**src/rtl/seg_carry_adder_pipe_pkg.sv**
```systemverilog
// Shared definitions for the segmented carry adder pipeline.
// Provides default widths, the approximation-depth clamp and the stage payload type.
package seg_carry_adder_pipe_pkg;

  localparam int unsigned DEF_WIDTH = 32;
  localparam int unsigned DEF_SEG   = 8;
  localparam int unsigned DEF_AW    = 6;
  localparam int unsigned DEF_NSEG  = DEF_WIDTH / DEF_SEG;

  // One pipeline slot: resolved low sum bits, carry into the next segment,
  // effective approximation depth, and the not-yet-consumed operand bits
  // (right-aligned, consumed bits shifted out so they stop toggling).
  typedef struct packed {
    logic [DEF_WIDTH-1:0] sum;
    logic                 carry;
    logic [DEF_AW-1:0]    k;
    logic [DEF_WIDTH-1:0] rem_a;
    logic [DEF_WIDTH-1:0] rem_b;
  } stage_t;

  // Saturate the requested approximation depth at the operand width.
  function automatic logic [DEF_AW-1:0] clamp_k(input logic [DEF_AW-1:0] approx);
    if ({1'b0, approx} > (DEF_AW + 1)'(DEF_WIDTH)) begin
      return DEF_AW'(DEF_WIDTH);
    end
    return approx;
  endfunction

endpackage

```
**src/rtl/seg_carry_adder_pipe_if.sv**
```systemverilog
// Operand/result handshake bundle for the segmented adder.
//   in_valid/in_ready  : operand beat handshake (in_a, in_b, in_cin, in_approx)
//   out_valid/out_ready: result handshake (out_sum, out_cout)
// master = operand issue / result consumer side, slave = adder.
interface seg_carry_adder_pipe_if
  import seg_carry_adder_pipe_pkg::*;
#(
  parameter int unsigned WIDTH = DEF_WIDTH,
  parameter int unsigned AW    = DEF_AW
);

  logic             in_valid;
  logic             in_ready;
  logic [WIDTH-1:0] in_a;
  logic [WIDTH-1:0] in_b;
  logic             in_cin;
  logic [AW-1:0]    in_approx;
  logic             out_valid;
  logic             out_ready;
  logic [WIDTH-1:0] out_sum;
  logic             out_cout;

  modport master (
    output in_valid, in_a, in_b, in_cin, in_approx, out_ready,
    input  in_ready, out_valid, out_sum, out_cout
  );

  modport slave (
    input  in_valid, in_a, in_b, in_cin, in_approx, out_ready,
    output in_ready, out_valid, out_sum, out_cout
  );

endinterface

```
**src/rtl/seg_carry_adder_pipe_seg_add.sv**
```systemverilog
// One SEG-bit slice of propagate/carry cells.
//   a_seg, b_seg : operand bits of this slice
//   cin          : carry into the slice LSB
//   offset       : global bit index of the slice LSB
//   k            : bits below this global index are OR-approximated
//   sum_seg, cout: slice sum and carry out of the slice MSB
module seg_carry_adder_pipe_seg_add
  import seg_carry_adder_pipe_pkg::*;
#(
  parameter int unsigned SEG = DEF_SEG,
  parameter int unsigned AW  = DEF_AW
) (
  input  logic [SEG-1:0] a_seg,
  input  logic [SEG-1:0] b_seg,
  input  logic           cin,
  input  logic [AW-1:0]  offset,
  input  logic [AW-1:0]  k,
  output logic [SEG-1:0] sum_seg,
  output logic           cout
);

  logic          c;
  logic          p;
  logic [AW:0]   gi;

  // Ripple through the slice; approximate bits OR and only the topmost one
  // (global bit k-1) seeds the carry into the exact region.
  always_comb begin
    sum_seg = '0;
    c       = cin;
    p       = 1'b0;
    gi      = '0;
    for (int j = 0; j < SEG; j++) begin
      gi = (AW + 1)'(offset) + (AW + 1)'(j);
      p  = a_seg[j] ^ b_seg[j];
      if (gi < (AW + 1)'(k)) begin
        sum_seg[j] = a_seg[j] | b_seg[j];
        c          = ((gi + (AW + 1)'(1)) == (AW + 1)'(k)) ? (a_seg[j] & b_seg[j]) : 1'b0;
      end else begin
        sum_seg[j] = p ^ c;
        c          = p ? c : a_seg[j];
      end
    end
    cout = c;
  end

endmodule

```
**src/rtl/seg_carry_adder_pipe.sv**
```systemverilog
// Pipelined segmented adder with per-operation lower-part-OR approximation.
// One SEG-bit segment is resolved per stage; NSEG stages deep, 1 beat/cycle.
//   clk, rst_n : clock and async active-low reset
//   flush      : synchronous clear of every in-flight beat (wins over accept)
//   bus        : operand/result handshakes (slave side)
module seg_carry_adder_pipe
  import seg_carry_adder_pipe_pkg::*;
#(
  parameter int unsigned WIDTH = DEF_WIDTH,
  parameter int unsigned SEG   = DEF_SEG,
  parameter int unsigned AW    = DEF_AW
) (
  input  logic                  clk,
  input  logic                  rst_n,
  input  logic                  flush,
  seg_carry_adder_pipe_if.slave bus
);

  localparam int unsigned NSEG = WIDTH / SEG;

  stage_t          st_q [NSEG];
  stage_t          st_d [NSEG];
  stage_t          nxt  [NSEG];
  logic [NSEG-1:0] v_q;
  logic [NSEG-1:0] v_d;
  logic [NSEG-1:0] load_c;
  logic            down_adv;
  logic            in_ready_c;

  // Per-stage segment adder: resolves segment s from the previous slot.
  for (genvar s = 0; s < NSEG; s++) begin : g_stage
    stage_t         src;
    logic [SEG-1:0] seg_sum;
    logic           seg_cout;

    if (s == 0) begin : g_src_in
      assign src = '{sum:   '0,
                     carry: bus.in_cin,
                     k:     clamp_k(bus.in_approx),
                     rem_a: bus.in_a,
                     rem_b: bus.in_b};
    end else begin : g_src_prev
      assign src = st_q[s-1];
    end

    seg_carry_adder_pipe_seg_add #(
      .SEG (SEG),
      .AW  (AW)
    ) u_seg_add (
      .a_seg   (src.rem_a[SEG-1:0]),
      .b_seg   (src.rem_b[SEG-1:0]),
      .cin     (src.carry),
      .offset  (AW'(s * SEG)),
      .k       (src.k),
      .sum_seg (seg_sum),
      .cout    (seg_cout)
    );

    assign nxt[s] = '{sum:   src.sum | (DEF_WIDTH'(seg_sum) << (s * SEG)),
                      carry: seg_cout,
                      k:     src.k,
                      rem_a: src.rem_a >> SEG,
                      rem_b: src.rem_b >> SEG};
  end

  // Advance chain, evaluated from the output back to the input so that a
  // stage can refill in the same cycle it hands its beat onward.
  always_comb begin
    load_c   = '0;
    v_d      = v_q;
    down_adv = v_q[NSEG-1] & bus.out_ready;
    for (int s = NSEG - 1; s > 0; s--) begin
      load_c[s] = v_q[s-1] & (~v_q[s] | down_adv);
      v_d[s]    = load_c[s] | (v_q[s] & ~down_adv);
      down_adv  = load_c[s];
    end
    load_c[0]  = bus.in_valid & ~flush & (~v_q[0] | down_adv);
    v_d[0]     = load_c[0] | (v_q[0] & ~down_adv);
    in_ready_c = flush | ~v_q[0] | down_adv;
    if (flush) begin
      v_d = '0;
    end
  end

  // Data slots only change on a load; a stalled output slot holds its value.
  always_comb begin
    for (int s = 0; s < NSEG; s++) begin
      st_d[s] = load_c[s] ? nxt[s] : st_q[s];
    end
  end

  // Stage registers.
  always_ff @(posedge clk or negedge rst_n) begin
    if (!rst_n) begin
      v_q <= '0;
      for (int s = 0; s < NSEG; s++) begin
        st_q[s] <= '0;
      end
    end else begin
      v_q <= v_d;
      for (int s = 0; s < NSEG; s++) begin
        st_q[s] <= st_d[s];
      end
    end
  end

  assign bus.in_ready  = in_ready_c;
  assign bus.out_valid = v_q[NSEG-1];
  assign bus.out_sum   = st_q[NSEG-1].sum;
  assign bus.out_cout  = st_q[NSEG-1].carry;

endmodule
```
**src/flat_wrapper.sv**
```systemverilog
// flat-port wrapper written by rule: the top's interface ports become plain ports
module seg_carry_adder_pipe_flat import seg_carry_adder_pipe_pkg::*;
#(
  parameter int unsigned WIDTH = DEF_WIDTH,
  parameter int unsigned SEG   = DEF_SEG,
  parameter int unsigned AW    = DEF_AW
)
  (clk, rst_n, flush, bus_in_valid, bus_in_a, bus_in_b, bus_in_cin, bus_in_approx, bus_out_ready, bus_in_ready, bus_out_valid, bus_out_sum, bus_out_cout);
  seg_carry_adder_pipe_if #(.WIDTH(WIDTH), .AW(AW)) bus_i ();
  input  logic clk;
  input  logic rst_n;
  input  logic flush;
  input wire logic [$bits(bus_i.in_valid)-1:0] bus_in_valid;
  input wire logic [$bits(bus_i.in_a)-1:0] bus_in_a;
  input wire logic [$bits(bus_i.in_b)-1:0] bus_in_b;
  input wire logic [$bits(bus_i.in_cin)-1:0] bus_in_cin;
  input wire logic [$bits(bus_i.in_approx)-1:0] bus_in_approx;
  input wire logic [$bits(bus_i.out_ready)-1:0] bus_out_ready;
  output wire logic [$bits(bus_i.in_ready)-1:0] bus_in_ready;
  output wire logic [$bits(bus_i.out_valid)-1:0] bus_out_valid;
  output wire logic [$bits(bus_i.out_sum)-1:0] bus_out_sum;
  output wire logic [$bits(bus_i.out_cout)-1:0] bus_out_cout;
  assign bus_i.in_valid = bus_in_valid;
  assign bus_i.in_a = bus_in_a;
  assign bus_i.in_b = bus_in_b;
  assign bus_i.in_cin = bus_in_cin;
  assign bus_i.in_approx = bus_in_approx;
  assign bus_i.out_ready = bus_out_ready;
  assign bus_in_ready = bus_i.in_ready;
  assign bus_out_valid = bus_i.out_valid;
  assign bus_out_sum = bus_i.out_sum;
  assign bus_out_cout = bus_i.out_cout;
  seg_carry_adder_pipe #(.WIDTH(WIDTH), .SEG(SEG), .AW(AW)) u_core (.clk(clk), .rst_n(rst_n), .flush(flush), .bus(bus_i));
endmodule
```
**config.mk**
```make
export PLATFORM = asap7
export DESIGN_NAME = seg_carry_adder_pipe_flat
export DESIGN_NICKNAME = d
export VERILOG_FILES = /design/src/rtl/seg_carry_adder_pipe_pkg.sv /design/src/rtl/seg_carry_adder_pipe_if.sv /design/src/rtl/seg_carry_adder_pipe_seg_add.sv /design/src/rtl/seg_carry_adder_pipe.sv /design/src/flat_wrapper.sv
export SDC_FILE = /design/constraint.sdc
export NUM_CORES = 1
export LEC_CHECK = 0
export ABC_CLOCK_PERIOD_IN_PS = 500
export BUFFER_PORTS_ARGS = -buffer_cell BUFx2_ASAP7_75t_R
export CAP_MARGIN = 20
export CORE_ASPECT_RATIO = 1.4
export CORE_MARGIN = 1.2
export CORE_UTILIZATION = 55
export CORNER = TC
export DETAILED_ROUTE_END_ITERATION = 6
export GPL_TIMING_DRIVEN = 0
export PLACE_DENSITY = 0.79
export SETUP_SLACK_MARGIN = 10.0
export SYNTH_ARGS = -nofsm -noshare
export SYNTH_HDL_FRONTEND = slang
export SYNTH_SLANG_ARGS = --single-unit
```
**constraint.sdc**
```tcl
# times in ps, capacitances in fF
create_clock -name clk -period 500 [get_ports clk]
set_clock_uncertainty 15 [all_clocks]
set_input_delay 100 -clock clk [delete_from_list [all_inputs] [get_ports clk]]
set_output_delay 100 -clock clk [all_outputs]
set_load 3 [all_outputs]
```
After elaboration in Yosys (flattened, before gate mapping)
Cells that the tools add are included.
{"block": "totals", "regBits": 226, "latchBits": 0, "ram_bits": 0, "mem_bits_ro": 0, "in_bits": 76, "mem_count": 0}
{"block": "classes", "n_addsub": 0, "n_mul": 0, "div": 0, "magnitude_cmp": 33, "n_eq_ne": 32, "shift": 0, "n_mux": 132, "n_bitwise": 160, "n_reduce_logical": 0}
{"op": "$mux W1", "n": 129}
{"op": "$eq A5 B6 Y1 const A", "n": 16}
{"op": "$lt A5 B6 Y1 const A", "n": 16}
{"op": "$xor A1 B1 Y1", "n": 64}
{"op": "$eq A4 B6 Y1 const A", "n": 8}
{"op": "$lt A4 B6 Y1 const A", "n": 8}
{"op": "$and A1 B1 Y1", "n": 42}
{"op": "$or A1 B1 Y1", "n": 42}
{"op": "$or A32 B24 Y32", "n": 1}
{"op": "$or A32 B32 Y32", "n": 1}
{"op": "$eq A3 B6 Y1 const A", "n": 4}
{"op": "$lt A3 B6 Y1 const A", "n": 4}
{"op": "$or A8 B16 Y16", "n": 1}
{"op": "$eq A2 B6 Y1 const A", "n": 2}
{"op": "$lt A1 B6 Y1 const A", "n": 2}
{"op": "$lt A2 B6 Y1 const A", "n": 2}
{"op": "$mux W6", "n": 2}
{"op": "$not A1 Y1", "n": 9}
{"op": "$eq A1 B6 Y1 const A", "n": 1}
{"op": "$eq A6 B6 Y1 const A", "n": 1}
{"op": "$gt A6 B6 Y1 const B", "n": 1}
{"op": "$mux W4", "n": 1}

Logic depth before layout (Yosys ltp)
Gate-level depths: netlist of run 1.
{"block": "depth", "depth_word": 20, "mapped_depth": 11, "ltp_nobuf": 9}

Hierarchy
Synthesis of run 1 repeated with hierarchy kept, for this count alone.
{"block": "unflattened", "cells_unflattened": 2032, "hier_area_um2": 254.552}
{"mod": "seg_carry_adder_pipe", "n_inst": 1, "cells_each": 852, "area_per_inst_um2": 130.972}
{"mod": "seg_carry_adder_pipe_seg_add", "n_inst": 4, "cells_each": 295, "area_per_inst_um2": 30.895}

Least setup slack after synthesis of run 1
No wires, ideal clock.
{"block": "synth_timing", "path_type": "in2reg", "start": "input bus_in_approx[2]", "end": "register u_core.st_q (netlist bit u_core.g_stage[1].src[78])", "setup_ps": 8.4, "t_arrival_ps": 401.6, "required_time_ps": 476.6, "setup_slack_ps": 75.0, "path_stages": 10, "path_buffers": 1, "path_cell_list": "BUFx2 -> OR4x1 -> INVx1 -> AND4x1 -> AO211x2 -> AO21x1 -> AND2x2 -> AO21x1 -> XNOR2x2 -> OA21x2"}
{"block": "synth_between", "elab_chain_len": 20}
{"element": "start, declared", "line_no": "flat_wrapper.sv:17", "source": "input wire logic [$bits(bus_i.in_approx)-1:0] bus_in_approx;"}
{"element": "$gt A6 B6 Y1", "line_no": "seg_carry_adder_pipe_pkg.sv:23", "source": "if ({1'b0, approx} > (DEF_AW + 1)'(DEF_WIDTH)) begin"}
{"element": "$mux W1", "line_no": "seg_carry_adder_pipe_pkg.sv:23"}
{"element": "$mux W6 (*)", "line_no": "seg_carry_adder_pipe_pkg.sv:26", "source": "return approx;"}
{"element": "parallel branches: the longest is 16 deep, another holds $lt A1 B6 Y1"}
{"element": "$mux W1 (*)", "line_no": "seg_carry_adder_pipe_seg_add.sv:36", "source": "if (gi < (AW + 1)'(k)) begin"}
{"element": "end signal, assigned by index", "line_no": "seg_carry_adder_pipe.sv:102", "source": "st_q[s] <= st_d[s];"}
{"element": "end, declared", "line_no": "seg_carry_adder_pipe.sv:21", "source": "stage_t st_q [NSEG];"}
Every way passes the cells marked *.
A chain may end at the register's enable or synchronous reset.

Final worst setup path of run 1
{"block": "layout_timing", "start": "register u_core.v_q[3]", "end": "output bus_in_ready"}
{"block": "layout_between", "elab_chain_len": 8}
{"element": "start, declared", "line_no": "seg_carry_adder_pipe.sv:24", "source": "logic [NSEG-1:0] v_q;"}
{"element": "start signal, assigned", "line_no": "seg_carry_adder_pipe.sv:100", "source": "v_q <= v_d;"}
{"element": "$and A1 B1 Y1 / $not A1 Y1 (equally long branches)", "line_no": "seg_carry_adder_pipe.sv:71, seg_carry_adder_pipe.sv:73"}
{"element": "$or A1 B1 Y1 (*)", "line_no": "seg_carry_adder_pipe.sv:73", "source": "load_c[s] = v_q[s-1] & (~v_q[s] | down_adv);"}
{"element": "$and A1 B1 Y1 (*)", "line_no": "seg_carry_adder_pipe.sv:73"}
{"element": "$or A1 B1 Y1 (*)", "line_no": "seg_carry_adder_pipe.sv:73"}
{"element": "$and A1 B1 Y1 (*)", "line_no": "seg_carry_adder_pipe.sv:73"}
{"element": "$or A1 B1 Y1 (*)", "line_no": "seg_carry_adder_pipe.sv:73"}
{"element": "$and A1 B1 Y1 (*)", "line_no": "seg_carry_adder_pipe.sv:73"}
{"element": "$or A1 B1 Y1 (*)", "line_no": "seg_carry_adder_pipe.sv:79", "source": "in_ready_c = flush | ~v_q[0] | down_adv;"}
{"element": "end, declared", "line_no": "flat_wrapper.sv:19", "source": "output wire logic [$bits(bus_i.in_ready)-1:0] bus_in_ready;"}
Mark *: on every way between the ends. The rest lies on a longest branch, timed or not.

==> results of run 1 <==
-- synthesized netlist by cell type (5+ instances only) --
library cell               n
OR2x2_ASAP7_75t_R         23
NAND3x1_ASAP7_75t_R        5
AO211x2_ASAP7_75t_R        5
INVx1_ASAP7_75t_R         83
MAJx2_ASAP7_75t_R          5
NOR2x1_ASAP7_75t_R        90
OA211x2_ASAP7_75t_R        8
AOI211x1_ASAP7_75t_R       5
XNOR2x2_ASAP7_75t_R       18
AND3x1_ASAP7_75t_R        50
OA21x2_ASAP7_75t_R        83
NAND2x1_ASAP7_75t_R       79
AND2x2_ASAP7_75t_R        62
AND4x1_ASAP7_75t_R        18
OR4x1_ASAP7_75t_R         10
XOR2x2_ASAP7_75t_R        11
BUFx2_ASAP7_75t_R         61
AND5x1_ASAP7_75t_R         5
OR5x1_ASAP7_75t_R          6
AO21x1_ASAP7_75t_R       112
OR3x1_ASAP7_75t_R         29
OAI21x1_ASAP7_75t_R       16
DFFASRHQNx1_ASAP7_75t_R  202
AOI21x1_ASAP7_75t_R       70
-- how the worst max path moves through the flow --
stage / start / end / slack (ps) / cells past startpoint
2_1_floorplan: bus_in_approx[2] / u_core.g_stage[1].src[78]$_DFFE_PN0P_ / 75 / 10
5_1_grt: u_core.v_q[3]$_DFF_PN0_ / bus_in_ready / 13 / 6
4_1_cts: u_core.v_q[3]$_DFF_PN0_ / bus_in_ready / 25 / 6
6_report: u_core.v_q[3]$_DFF_PN0_ / bus_in_ready / 28 / 6
3_5_place_dp: bus_in_approx[5] / u_core.g_stage[1].src[78]$_DFFE_PN0P_ / 47 / 10
3_3_place_gp: rst_n / u_core.g_stage[1].src[54]$_DFFE_PN0P_ / 20 / 1
-- area by class of cell --
class / count / area (um2)
Sequential cell: 202 / 76.6
Fill cell: 1613 / 99.6
Tap cell: 148 / 4.32
Multi-Input combinational cell: 744 / 76.0
Clock buffer: 33 / 5.34
Buffer: 66 / 4.97
Clock inverter: 2 / 0.146
Timing Repair Buffer: 109 / 8.75
Tie cell: 202 / 8.84
Inverter: 83 / 3.63
-- routing by layer --
metal,part of all wire (%),vias up,routed length [um],GRT usage [%]
M1,-,4185,-,-
M2,33,5998,1050,21.3
M3,55,544,1750,23.7
M4,8.8,78,279,2.03
M5,2.8,0,89,2.41
M6,0,0,0,0
M7,0,-,0,0
-- through the flow --
step,hold slack (ps),setup slack [ps],util (%),area [um2],std cells
5_1_grt,2.11,12.8,65.4,189,1589
3_3_place_gp,42.1,19.7,63.2,182,1551
2_1_floorplan,39.8,75.0,-,170,1297
6_report,8.87,27.8,65.4,189,1589
4_1_cts,6.63,25.0,65.4,189,1589
3_5_place_dp,42.3,46.6,63.5,183,1553
-- cells by family after synthesis --
group	after synthesis
compound gates	324
xor+xnor	29
fa+ha+maj	5
buf+inv	149
flops	202
other cells	1
simple gates	386
-- registers in the layout (all words and copies together), names as in the netlist --
| signal | count |
|---|---|
| u_core.g_stage.src | 165 |
| u_core.bus.out_sum | 32 |
| u_core.v_q | 4 |
| u_core.bus.out_cout | 1 |
-- where the power goes --
part           switching (mW)  total (mW)  internal, mW  leakage, nW
clock                   0.158       0.363         0.204         7.37
sequential             0.0790       0.636         0.557         37.1
combinational           0.244       0.488         0.243         83.7
-- worst register-to-register path: stages, from the launching register on --
cell                     delay [ps]
DFFASRHQNx1_ASAP7_75t_R          75
INVx1_ASAP7_75t_R                29
OR4x1_ASAP7_75t_R                52
OR4x1_ASAP7_75t_R                47
AO33x2_ASAP7_75t_R               41
AO21x2_ASAP7_75t_R               31
AOI221x1_ASAP7_75t_R             27
OA31x2_ASAP7_75t_R               45
OA31x2_ASAP7_75t_R               30
AO211x2_ASAP7_75t_R              27
==> metrics.txt, run 1 <==
status complete, no violations; data required time of the critical path 385 ps; wire per inst 1.99 um; mean area per synthesized cell 0.147 um2; slew margin rel. 53.4%; dominant synthesized flop cell DFFASRHQNx1_ASAP7_75t_R; half-perimeter wire length after detailed placement 2.59 mm; number of setup buffers added after CTS 0; number of warnings reported in the yosys synthesis log 1; number of distinct library cell variants in the gate-level netlist after synthesis 43; post-route ant nets 0; htree depth 1; Worst IR Drop VDD 2420 uV; number of buffers and inverters on the critical path 3; delay contributed by the slowest stage of the critical path 67 ps; CP endpoint kind output pin; largest net degree at the start of global routing 77; number of I/O port buffers 106; vias in the first global route 10,300; Die Outline Area 382 um2; total clock buffers created by CTS 23; maximum frequency from static timing analysis 2.12 GHz; fraction of the yosys area taken by sequential cells 47.5%; biggest area consumer among synthesized cells DFFASRHQNx1_ASAP7_75t_R; CTS clock-pin slew for the worst setup and hold paths 16 ps; xor-xnor portion of the synthesized cell area 2.89%; total power of the final layout 1.49 mW; max-cap check violation count 0; Worst Setup Start Kind register; area of the core region 288 um2; Root Buffer BUFx4_ASAP7_75t_R; global-route wire length before repair 5.13 mm; pin slew with the least headroom to its limit 149 ps; share of cells above drive strength 1 30.7%; All-Layer GR Usage 10.2%; CP Max Fanout 10; height of the die 22.7 um; family of cells with the greatest summed delay on the critical path simple AND/OR/NAND/NOR gates; compound-gate portion of the synthesized area 21.9%; most used cell along the critical path BUFx2_ASAP7_75t_R; Total Wirelength 3.16 mm; Slew Limit Fails 0; largest family of logic cells by synthesized area compound AO/OA/AOI/OAI gates; leading cell types by total area after synthesis DFFASRHQNx1_ASAP7_75t_R, AO21x1_ASAP7_75t_R, OA21x2_ASAP7_75t_R; CP Cell Sequence OR2x2 > OR3x1 > BUFx2 > BUFx2 > OR3x1 > BUFx2; drt via density 6.80; initial core utilization 56.0%; number of buffers added to fix hold violations after cts 1; placer's final routability congestion estimate 0.555; antenna diode count 0; count of nets after finishing 1,507; I/O pins 111; number of hold-slack violations in the final timing report 0; die span in x 16.9 um; # resized after CTS 0; register bit total from synthesis 202; PD cells 7890 nW/um2; Setup Viol. Count Final 0; cells on worst reg2reg path 9; simple-gate share of the synthesized area 21.9%; number of optimization iterations in the first detailed-route pass 4; Crit Reg-Reg Endpoint u_core.g_stage[3].src[70]$_DFFE_PN0P_; CP max-delay cell DFFASRHQNx1_ASAP7_75t_R; leakage 128 nW; Overflow after GRT 0; worst reg2reg startpoint u_core.g_stage[2].src[67]$_DFFE_PN0P_; Core Rows 74; gate count of the mapped netlist 1,096; via count 10,800; area share of the largest cell type after synthesis 47.5%; path class of the lowest-slack min-delay path primary input to asynchronous set/reset pin; share of the clock period used by the worst path 94.4%; CTS max path bufs 3; RSZ-0062 raised after global routing false; synthesized-area fraction occupied by adder cells 0.407%; synthesis-to-layout area growth 17.0%; critical path start-end classification register to output pin; R2R setup slack 61 ps; Post-Syn Area 161 um2; CTS tree done; critical path data arrival time 357 ps; worst skew pair latency 95 ps; drt initial violations 264; Sink Count 202; proportion of register bits with asynchronous set or reset after synthesis 100%; count of unresolved DRC violations after routing 0; most used cells in the layout excluding fill and tap cells DFFASRHQNx1_ASAP7_75t_R, TIEHIx1_ASAP7_75t_R, BUFx2_ASAP7_75t_R; fin crit period 472 ps; TNS Setup 0 ps
Power figures use the tool's default switching activity.
==> inputs of run 2 (changes only) <==
--- a/config.mk
+++ b/config.mk
@@ -14,8 +14,10 @@
 export CORNER = TC
 export DETAILED_ROUTE_END_ITERATION = 6
 export GPL_TIMING_DRIVEN = 0
-export PLACE_DENSITY = 0.79
+export PLACE_DENSITY = 0.78
 export SETUP_SLACK_MARGIN = 10.0
 export SYNTH_ARGS = -nofsm -noshare
 export SYNTH_HDL_FRONTEND = slang
+export SYNTH_HIERARCHICAL = 1
+export SYNTH_MINIMUM_KEEP_SIZE = 0
 export SYNTH_SLANG_ARGS = --single-unit
==> run 2 against run 1 <==
Compared with the run above: the run now ends with setup timing unresolved; combinational power is 96% higher; critical path depth is 9 higher; sequential cell count stayed put; die area is 50% higher; final area is 56% higher; hold slack better by 5.7 ps; count of clock-buffer cells in the layout is 16 lower; via count is 90% higher; setup slack worse by 50 ps; non-clock buffer count is 154 higher; register-to-register slack worse by 83 ps; largest power group is now combinational logic.
==> metrics.txt, run 2 <==
Slew Limit Fails 0 (unchanged); post-route non-filler standard cell count 2,707 (+70%); count of nets after finishing 2,599 (+72%); worst skew pair latency 82 ps (-13 ps); area share of the largest cell type after synthesis 30.1% (-17 points); Crit Reg-Reg Endpoint u_core/g_stage[3].src[94]$_DFFE_PN0P_; fraction of the yosys area taken by sequential cells 30.1% (-17 points); CTS max path bufs 3 (unchanged); placed cells 2,610 (+68%); number of optimization iterations in the first detailed-route pass 4 (unchanged); total power of the final layout 1.92 mW (+29%); synthesis-to-layout area growth 15.7%; M2 Routed Length 1.90 mm (+81%); maximum frequency from static timing analysis 1.91 GHz (-9.6%); area of the core region 454 um2 (+58%); antenna diode count 0 (unchanged); Worst IR Drop VDD 2730 uV (+13%); height of the die 27.9 um (+23%); global-route wire length before repair 9.42 mm (+84%); drt initial violations 515 (+95%); cells on worst reg2reg path 15 (+6); Worst Setup Start Kind register; All-Layer GR Usage 12.5% (+2.3 points); number of hold-slack violations in the final timing report 0 (unchanged); RSZ-0062 raised after global routing true; Overflow after GRT 0 (unchanged); I/O pins 111 (unchanged); mean area per synthesized cell 0.125 um2 (-15%); leakage 230 nW (+80%); biggest area consumer among synthesized cells DFFASRHQNx1_ASAP7_75t_R; critical path data arrival time 569 ps (+212 ps); Setup Viol. Count Final 10 (+10); path class of the lowest-slack min-delay path primary input to asynchronous set/reset pin; htree depth 1 (unchanged); setup slack after placement -146 ps (-192 ps); wire per inst 2.27 um (+14%); dominant synthesized flop cell DFFASRHQNx1_ASAP7_75t_R; register bit total from synthesis 202 (unchanged); TNS Setup -103 ps (-103 ps); CP endpoint kind register; leading cell types by total area after synthesis DFFASRHQNx1_ASAP7_75t_R, AO21x1_ASAP7_75t_R, XNOR2x2_ASAP7_75t_R; status finished, violations left; fin crit period 522 ps (+50.1 ps); number of I/O port buffers 110 (+3.8%); worst hold slack after final layout 14.6 ps (+5.74 ps); violations in the final reports setup timing; pin slew with the least headroom to its limit 181 ps (+31.9 ps); proportion of register bits with asynchronous set or reset after synthesis 100% (unchanged); die span in x 20.6 um (+22%); Core Rows 93 (+26%); critical path start-end classification register to register; slew margin rel. 43.4% (-10 points); most common library cell in the layout ignoring fill and taps INVx1_ASAP7_75t_R; R2R setup slack -22 ps (-83 ps); Sink Count 202 (unchanged); Root Buffer BUFx8_ASAP7_75t_R; most frequent cells after synthesis INVx1_ASAP7_75t_R, AO21x1_ASAP7_75t_R, DFFASRHQNx1_ASAP7_75t_R; share of the clock period used by the worst path 104% (+10 points); half-perimeter wire length after detailed placement 4.88 mm (+89%); worst reg2reg startpoint u_core/g_stage[2].src[64]$_DFFE_PN0P_; share of cells above drive strength 1 35.1% (+4.4 points); gate count of the mapped netlist 2,032 (+85%); detailed-routed wire length on M3 3.51 mm (+100%); Total Wirelength 6.14 mm (+94%); total clock buffers created by CTS 12 (-48%); max-cap check violation count 0 (unchanged); placer's final routability congestion estimate 0.585 (+5.4%); CTS tree done; count of unresolved DRC violations after routing 0 (unchanged); Die Outline Area 573 um2 (+50%); number of warnings reported in the yosys synthesis log 37 (+36); drt via density 7.59 (+12%); via count 20,500 (+90%); number of flip-flops in the largest register 165 (unchanged); detailed-routed wire length on M4 516 um (+85%); CTS clock-pin slew for the worst setup and hold paths 18 ps (+2 ps); data required time of the critical path 546 ps (+161 ps); Post-Syn Area 255 um2 (+58%); vias in the first global route 18,300 (+79%); PD cells 6520 nW/um2 (-17%); largest net degree at the start of global routing 88 (+14%); final setup margin -22.3 ps (-50.1 ps); CP Max Fanout 4 (-6); initial core utilization 56.0% (+0.087 points); post-route ant nets 0 (unchanged); most used cells in the layout excluding fill and tap cells INVx1_ASAP7_75t_R, AO21x1_ASAP7_75t_R, TIEHIx1_ASAP7_75t_R; most numerous cell in the Yosys netlist INVx1_ASAP7_75t_R; number of distinct library cell variants in the gate-level netlist after synthesis 47 (+9.3%)
run 2: repair_timing:
action,CTS,global route
hold buffers,0,1
hold endpoints to repair,0,6
gates resized for setup,28,7
setup endpoints to repair,20,18
setup buffers,52,29
pin swaps,63,56
gates cloned,1,0
run 2: worst max-delay path: stages, from the launching register on:
cell,delay (ps)
DFFASRHQNx1_ASAP7_75t_R,61
INVx2_ASAP7_75t_R,19
XNOR2x2_ASAP7_75t_R,40
AND2x4_ASAP7_75t_R,21
OA211x2_ASAP7_75t_R,35
OA211x2_ASAP7_75t_R,35
AO221x2_ASAP7_75t_R,41
OA211x2_ASAP7_75t_R,39
OA211x2_ASAP7_75t_R,35
OAI21x1_ASAP7_75t_R,19
AO31x2_ASAP7_75t_R,30
AO211x2_ASAP7_75t_R,28
AND2x4_ASAP7_75t_R,20
XNOR2x1_ASAP7_75t_R,20
AND3x1_ASAP7_75t_R,26
AO21x1_ASAP7_75t_R,16
run 2: per-stage QoR:
stage	utilization (%)	area (um2)
floorplan	-	267
global placement	61.8	281
detailed placement	62.0	282
CTS	64.4	292
global route	64.9	295
finish	64.9	295
run 2: area by class of cell:
class                      count  area, um2
tap                          186       5.42
fill                        2449        160
inverter                     269       12.6
tie                          282       12.3
sequential                   202       76.6
buffer                       135       12.6
clock inverter                 3      0.539
clock buffer                  17       4.43
timing repair buffer         194       16.6
timing repair inverter         1      0.117
multi-input combinational   1418        153
run 2: how the worst max path moves through the flow:
stage	slack, ps	endpoint	start
floorplan	-65	u_core/g_stage[1].src[78]$_DFFE_PN0P_	bus_in_approx[5]
global placement	-145	u_core/g_stage[1].src[78]$_DFFE_PN0P_	bus_in_approx[5]
detailed placement	-146	u_core/g_stage[1].src[78]$_DFFE_PN0P_	bus_in_approx[5]
CTS	-24	u_core/g_stage[3].src[94]$_DFFE_PN0P_	u_core/g_stage[2].src[65]$_DFFE_PN0P_
global route	-34	u_core/g_stage[3].src[94]$_DFFE_PN0P_	u_core/g_stage[2].src[64]$_DFFE_PN0P_
finish	-22	u_core/g_stage[3].src[94]$_DFFE_PN0P_	u_core/g_stage[2].src[64]$_DFFE_PN0P_
run 2: layer usage:
metal  vias to the layer above  part of all wire, %  track usage, %
M1                        7661                    -               -
M2                       11300                   31            24.4
M3                        1388                   57            30.8
M4                         170                  8.4            1.64
M5                           0                  3.5            2.80
M6                           0                    0               0
M7                           -                    0               0
run 2: cell families after synthesis:
kind of cell	Yosys count	synth area share (%)
AO/OA/AOI/OAI	634	26.9
buffers and inverters	410	9.75
other	2	0.0344
adder cells (fa/ha/maj)	40	2.29
XOR/XNOR	132	8.45
flip-flops	202	30.1
AND/OR/NAND/NOR	612	22.5
run 2: where the power goes:
part / total [mW] / internal [mW] / switching, mW
registers: 0.609 / 0.551 / 0.0582
clock network: 0.358 / 0.189 / 0.169
logic: 0.955 / 0.477 / 0.478
==> inputs of run 3 (changes only) <==
--- a/config.mk
+++ b/config.mk
@@ -10,14 +10,15 @@
 export CAP_MARGIN = 20
 export CORE_ASPECT_RATIO = 1.4
 export CORE_MARGIN = 1.2
-export CORE_UTILIZATION = 55
+export CORE_UTILIZATION = 44
 export CORNER = TC
 export DETAILED_ROUTE_END_ITERATION = 6
 export GPL_TIMING_DRIVEN = 0
-export PLACE_DENSITY = 0.78
+export PLACE_DENSITY = 0.66
 export SETUP_SLACK_MARGIN = 10.0
 export SYNTH_ARGS = -nofsm -noshare
 export SYNTH_HDL_FRONTEND = slang
 export SYNTH_HIERARCHICAL = 1
 export SYNTH_MINIMUM_KEEP_SIZE = 0
 export SYNTH_SLANG_ARGS = --single-unit
+export TNS_END_PERCENT = 50
==> run 3 against run 2 <==
Compared with the run above: the run still ends with setup timing unresolved; setup slack improved by 4.3 ps; clock power decreased by 1%; power about the same; final cell count increased by 0.85%; critical path depth increased by 1; combinational power increased by 0.5%; non-clock buffer count increased by 2; final area increased by 0.38%; global-route usage decreased by 1.6 points; hold slack improved by 3.8 ps; via count decreased by 0.95%; register-to-register slack improved by 4 ps; critical path type unchanged; largest cell class unchanged.
==> metrics.txt, run 3 (synthesis results as in run 2) <==
delay contributed by the slowest stage of the critical path 61 ps (about the same); CTS max path bufs 3 (unchanged); violations in the final reports setup timing; status finished, violations left; leakage 231 nW (+0.17%); M2 Routed Length 2.17 mm (+14%); Core Rows 104 (+12%); total clock buffers created by CTS 13 (+1); number of I/O port buffers 110 (unchanged); pin slew with the least headroom to its limit 137 ps (-44.2 ps); worst skew pair latency 81 ps (about the same); RSZ-0062 raised after global routing true; placed cells 2,633 (+0.88%); post-route non-filler standard cell count 2,730 (+0.85%); Sink Count 202 (unchanged); slew margin rel. 57.3% (+14 points); utilization after layout 52.0% (-13 points); share of the clock period used by the worst path 104% (-0.85 points); PD cells 6500 nW/um2 (-0.37%); CP max-delay cell DFFASRHQNx1_ASAP7_75t_R; I/O pins 111 (unchanged); data required time of the critical path 545 ps (about the same); worst hold slack after final layout 18.4 ps (+3.78 ps); cells on worst reg2reg path 16 (+1); CP Max Fanout 4 (unchanged); detailed-routed wire length on M3 3.60 mm (+2.5%); most common library cell in the layout ignoring fill and taps INVx1_ASAP7_75t_R; family of cells with the greatest summed delay on the critical path compound AO/OA/AOI/OAI gates; global-route wire length before repair 9.89 mm (+5.1%); setup slack after placement -159 ps (-13.3 ps); CTS tree done; Die Outline Area 701 um2 (+22%); via count 20,300 (-0.95%); TNS Setup -81.2 ps (+22.2 ps); htree depth 1 (unchanged); drt via density 7.45 (-1.8%); initial core utilization 44.8% (-11 points); die span in x 22.7 um (+10%); number of buffers and inverters on the critical path 2 (+1); Root Buffer BUFx8_ASAP7_75t_R; most used cells in the layout excluding fill and tap cells INVx1_ASAP7_75t_R, AO21x1_ASAP7_75t_R, TIEHIx1_ASAP7_75t_R; Worst Setup Start Kind register; fin crit period 518 ps (-4.26 ps); Total Wirelength 6.48 mm (+5.7%); number of flip-flops in the largest register 165 (unchanged); post-route ant nets 0 (unchanged); half-perimeter wire length after detailed placement 5.18 mm (+6.3%); critical path data arrival time 563 ps (-5 ps); Finished Cell Area 296 um2 (+0.38%); Overflow after GRT 0 (unchanged); maximum frequency from static timing analysis 1.93 GHz (+0.82%); synthesis-to-layout area growth 16.2%; largest net degree at the start of global routing 69 (-22%); drt initial violations 546 (+6.0%); count of nets after finishing 2,601 (+0.077%); total stage count of the critical path 16 (+1); antenna diode count 0 (unchanged); Setup Viol. Count Final 9 (-1); detailed-routed wire length on M4 464 um (-10%); All-Layer GR Usage 10.9% (-1.6 points); path class of the lowest-slack min-delay path primary input to asynchronous set/reset pin; total power of the final layout 1.92 mW (about the same); number of optimization iterations in the first detailed-route pass 4 (unchanged); count of unresolved DRC violations after routing 0 (unchanged); CTS clock-pin slew for the worst setup and hold paths 17 ps (-2 ps); most used cell along the critical path OA211x2_ASAP7_75t_R; max-cap check violation count 0 (unchanged); share of cells above drive strength 1 35.1% (about the same); Worst IR Drop VDD 2620 uV (-4.3%); final setup margin -18.0 ps (+4.26 ps); CP endpoint kind register; Placed Instance Area 283 um2 (+0.34%); vias in the first global route 18,500 (+0.90%); number of hold-slack violations in the final timing report 0 (unchanged); wire per inst 2.38 um (+4.8%); height of the die 30.9 um (+11%); Slew Limit Fails 0 (unchanged); area of the core region 569 um2 (+25%); critical path start-end classification register to register; placer's final routability congestion estimate 0.608 (+3.9%); CP Cell Sequence INVx2 > BUFx6f > XOR2x1 > NAND2x1 > OA211x2 > OA211x2 > AO221x2 > OA211x2 > OA211x2 > OAI21x1 > AO31x2 > AO211x2 > AND2x4 > XNOR2x1 > AND3x1 > AO21x1
[run 3: changes by cell type in the layout (fill, tap and decap cells not counted), sizes merged]
| cell | before | now |
|---|---|---|
| CKINVDC | 2 | 3 |
[run 3: final timing paths]
| kind | from | end | slack, ps |
|---|---|---|---|
| max in group asynchronous | rst_n | u_core/g_stage[3].src[73]$_DFFE_PN0P_ | 276 |
| worst max-delay path | u_core/g_stage[2].src[66]$_DFFE_PN0P_ | u_core/g_stage[3].src[94]$_DFFE_PN0P_ | -18 |
| min in group clk | flush | u_core/v_q[0]$_DFF_PN0_ | 26 |
| worst min-delay path | rst_n | u_core/g_stage[1].src[9]$_DFFE_PN0P_ | 18 |
| worst max register to register | u_core/g_stage[2].src[66]$_DFFE_PN0P_ | u_core/g_stage[3].src[94]$_DFFE_PN0P_ | -18 |
| worst min register to register | u_core/g_stage[3].src[1]$_DFFE_PN0P_ | u_core/g_stage[3].src[1]$_DFFE_PN0P_ | 42 |
[run 3: what timing repair did]
action / in CTS / in global routing
endpoints found under the setup margin: 21 / 20
endpoints found under the hold margin: 3 / 0
gates cloned: 0 / 0
pin swaps: 76 / 45
resized for setup: 46 / 1
setup buffers: 63 / 18
hold buffers: 1 / 0
[run 3: layer usage]
metal | vias to the layer above | GRT usage (%) | part of all wire, %
M1 | 7671 | - | -
M2 | 11400 | 22.6 | 33
M3 | 1165 | 25.3 | 55
M4 | 151 | 1.30 | 7.2
M5 | 2 | 2.92 | 3.9
M6 | 0 | 0 | 0.031
M7 | - | 0 | 0
[run 3: power breakdown]
group | switching (mW) | leakage, nW | total [mW] | internal [mW]
registers | 0.0584 | 36.4 | 0.609 | 0.551
clock network | 0.178 | 6.92 | 0.353 | 0.175
logic | 0.481 | 187 | 0.960 | 0.479
total | 0.717 | 231 | 1.92 | 1.20
[run 3: worst reg2reg max path, stage by stage (launching register included)]
cell and delay [ps]:
DFFASRHQNx1_ASAP7_75t_R 61, INVx2_ASAP7_75t_R 18, BUFx6f_ASAP7_75t_R 22, XOR2x1_ASAP7_75t_R 31
NAND2x1_ASAP7_75t_R 12, OA211x2_ASAP7_75t_R 34, OA211x2_ASAP7_75t_R 32, AO221x2_ASAP7_75t_R 41
OA211x2_ASAP7_75t_R 42, OA211x2_ASAP7_75t_R 36, OAI21x1_ASAP7_75t_R 18, AO31x2_ASAP7_75t_R 26
AO211x2_ASAP7_75t_R 26, AND2x4_ASAP7_75t_R 20, XNOR2x1_ASAP7_75t_R 20, AND3x1_ASAP7_75t_R 28
AO21x1_ASAP7_75t_R 18
[run 3: area by class of cell]
| cell class | instances | area, um2 |
|---|---|---|
| Clock inverter | 5 | 1.02 |
| Inverter | 269 | 12.6 |
| Fill cell | 3053 | 273 |
| Tap cell | 208 | 6.07 |
| Tie cell | 282 | 12.3 |
| Buffer | 136 | 12.6 |
| Multi-Input combinational cell | 1418 | 153 |
| Clock buffer | 15 | 3.98 |
| Timing Repair Buffer | 195 | 17.1 |
| Sequential cell | 202 | 76.6 |
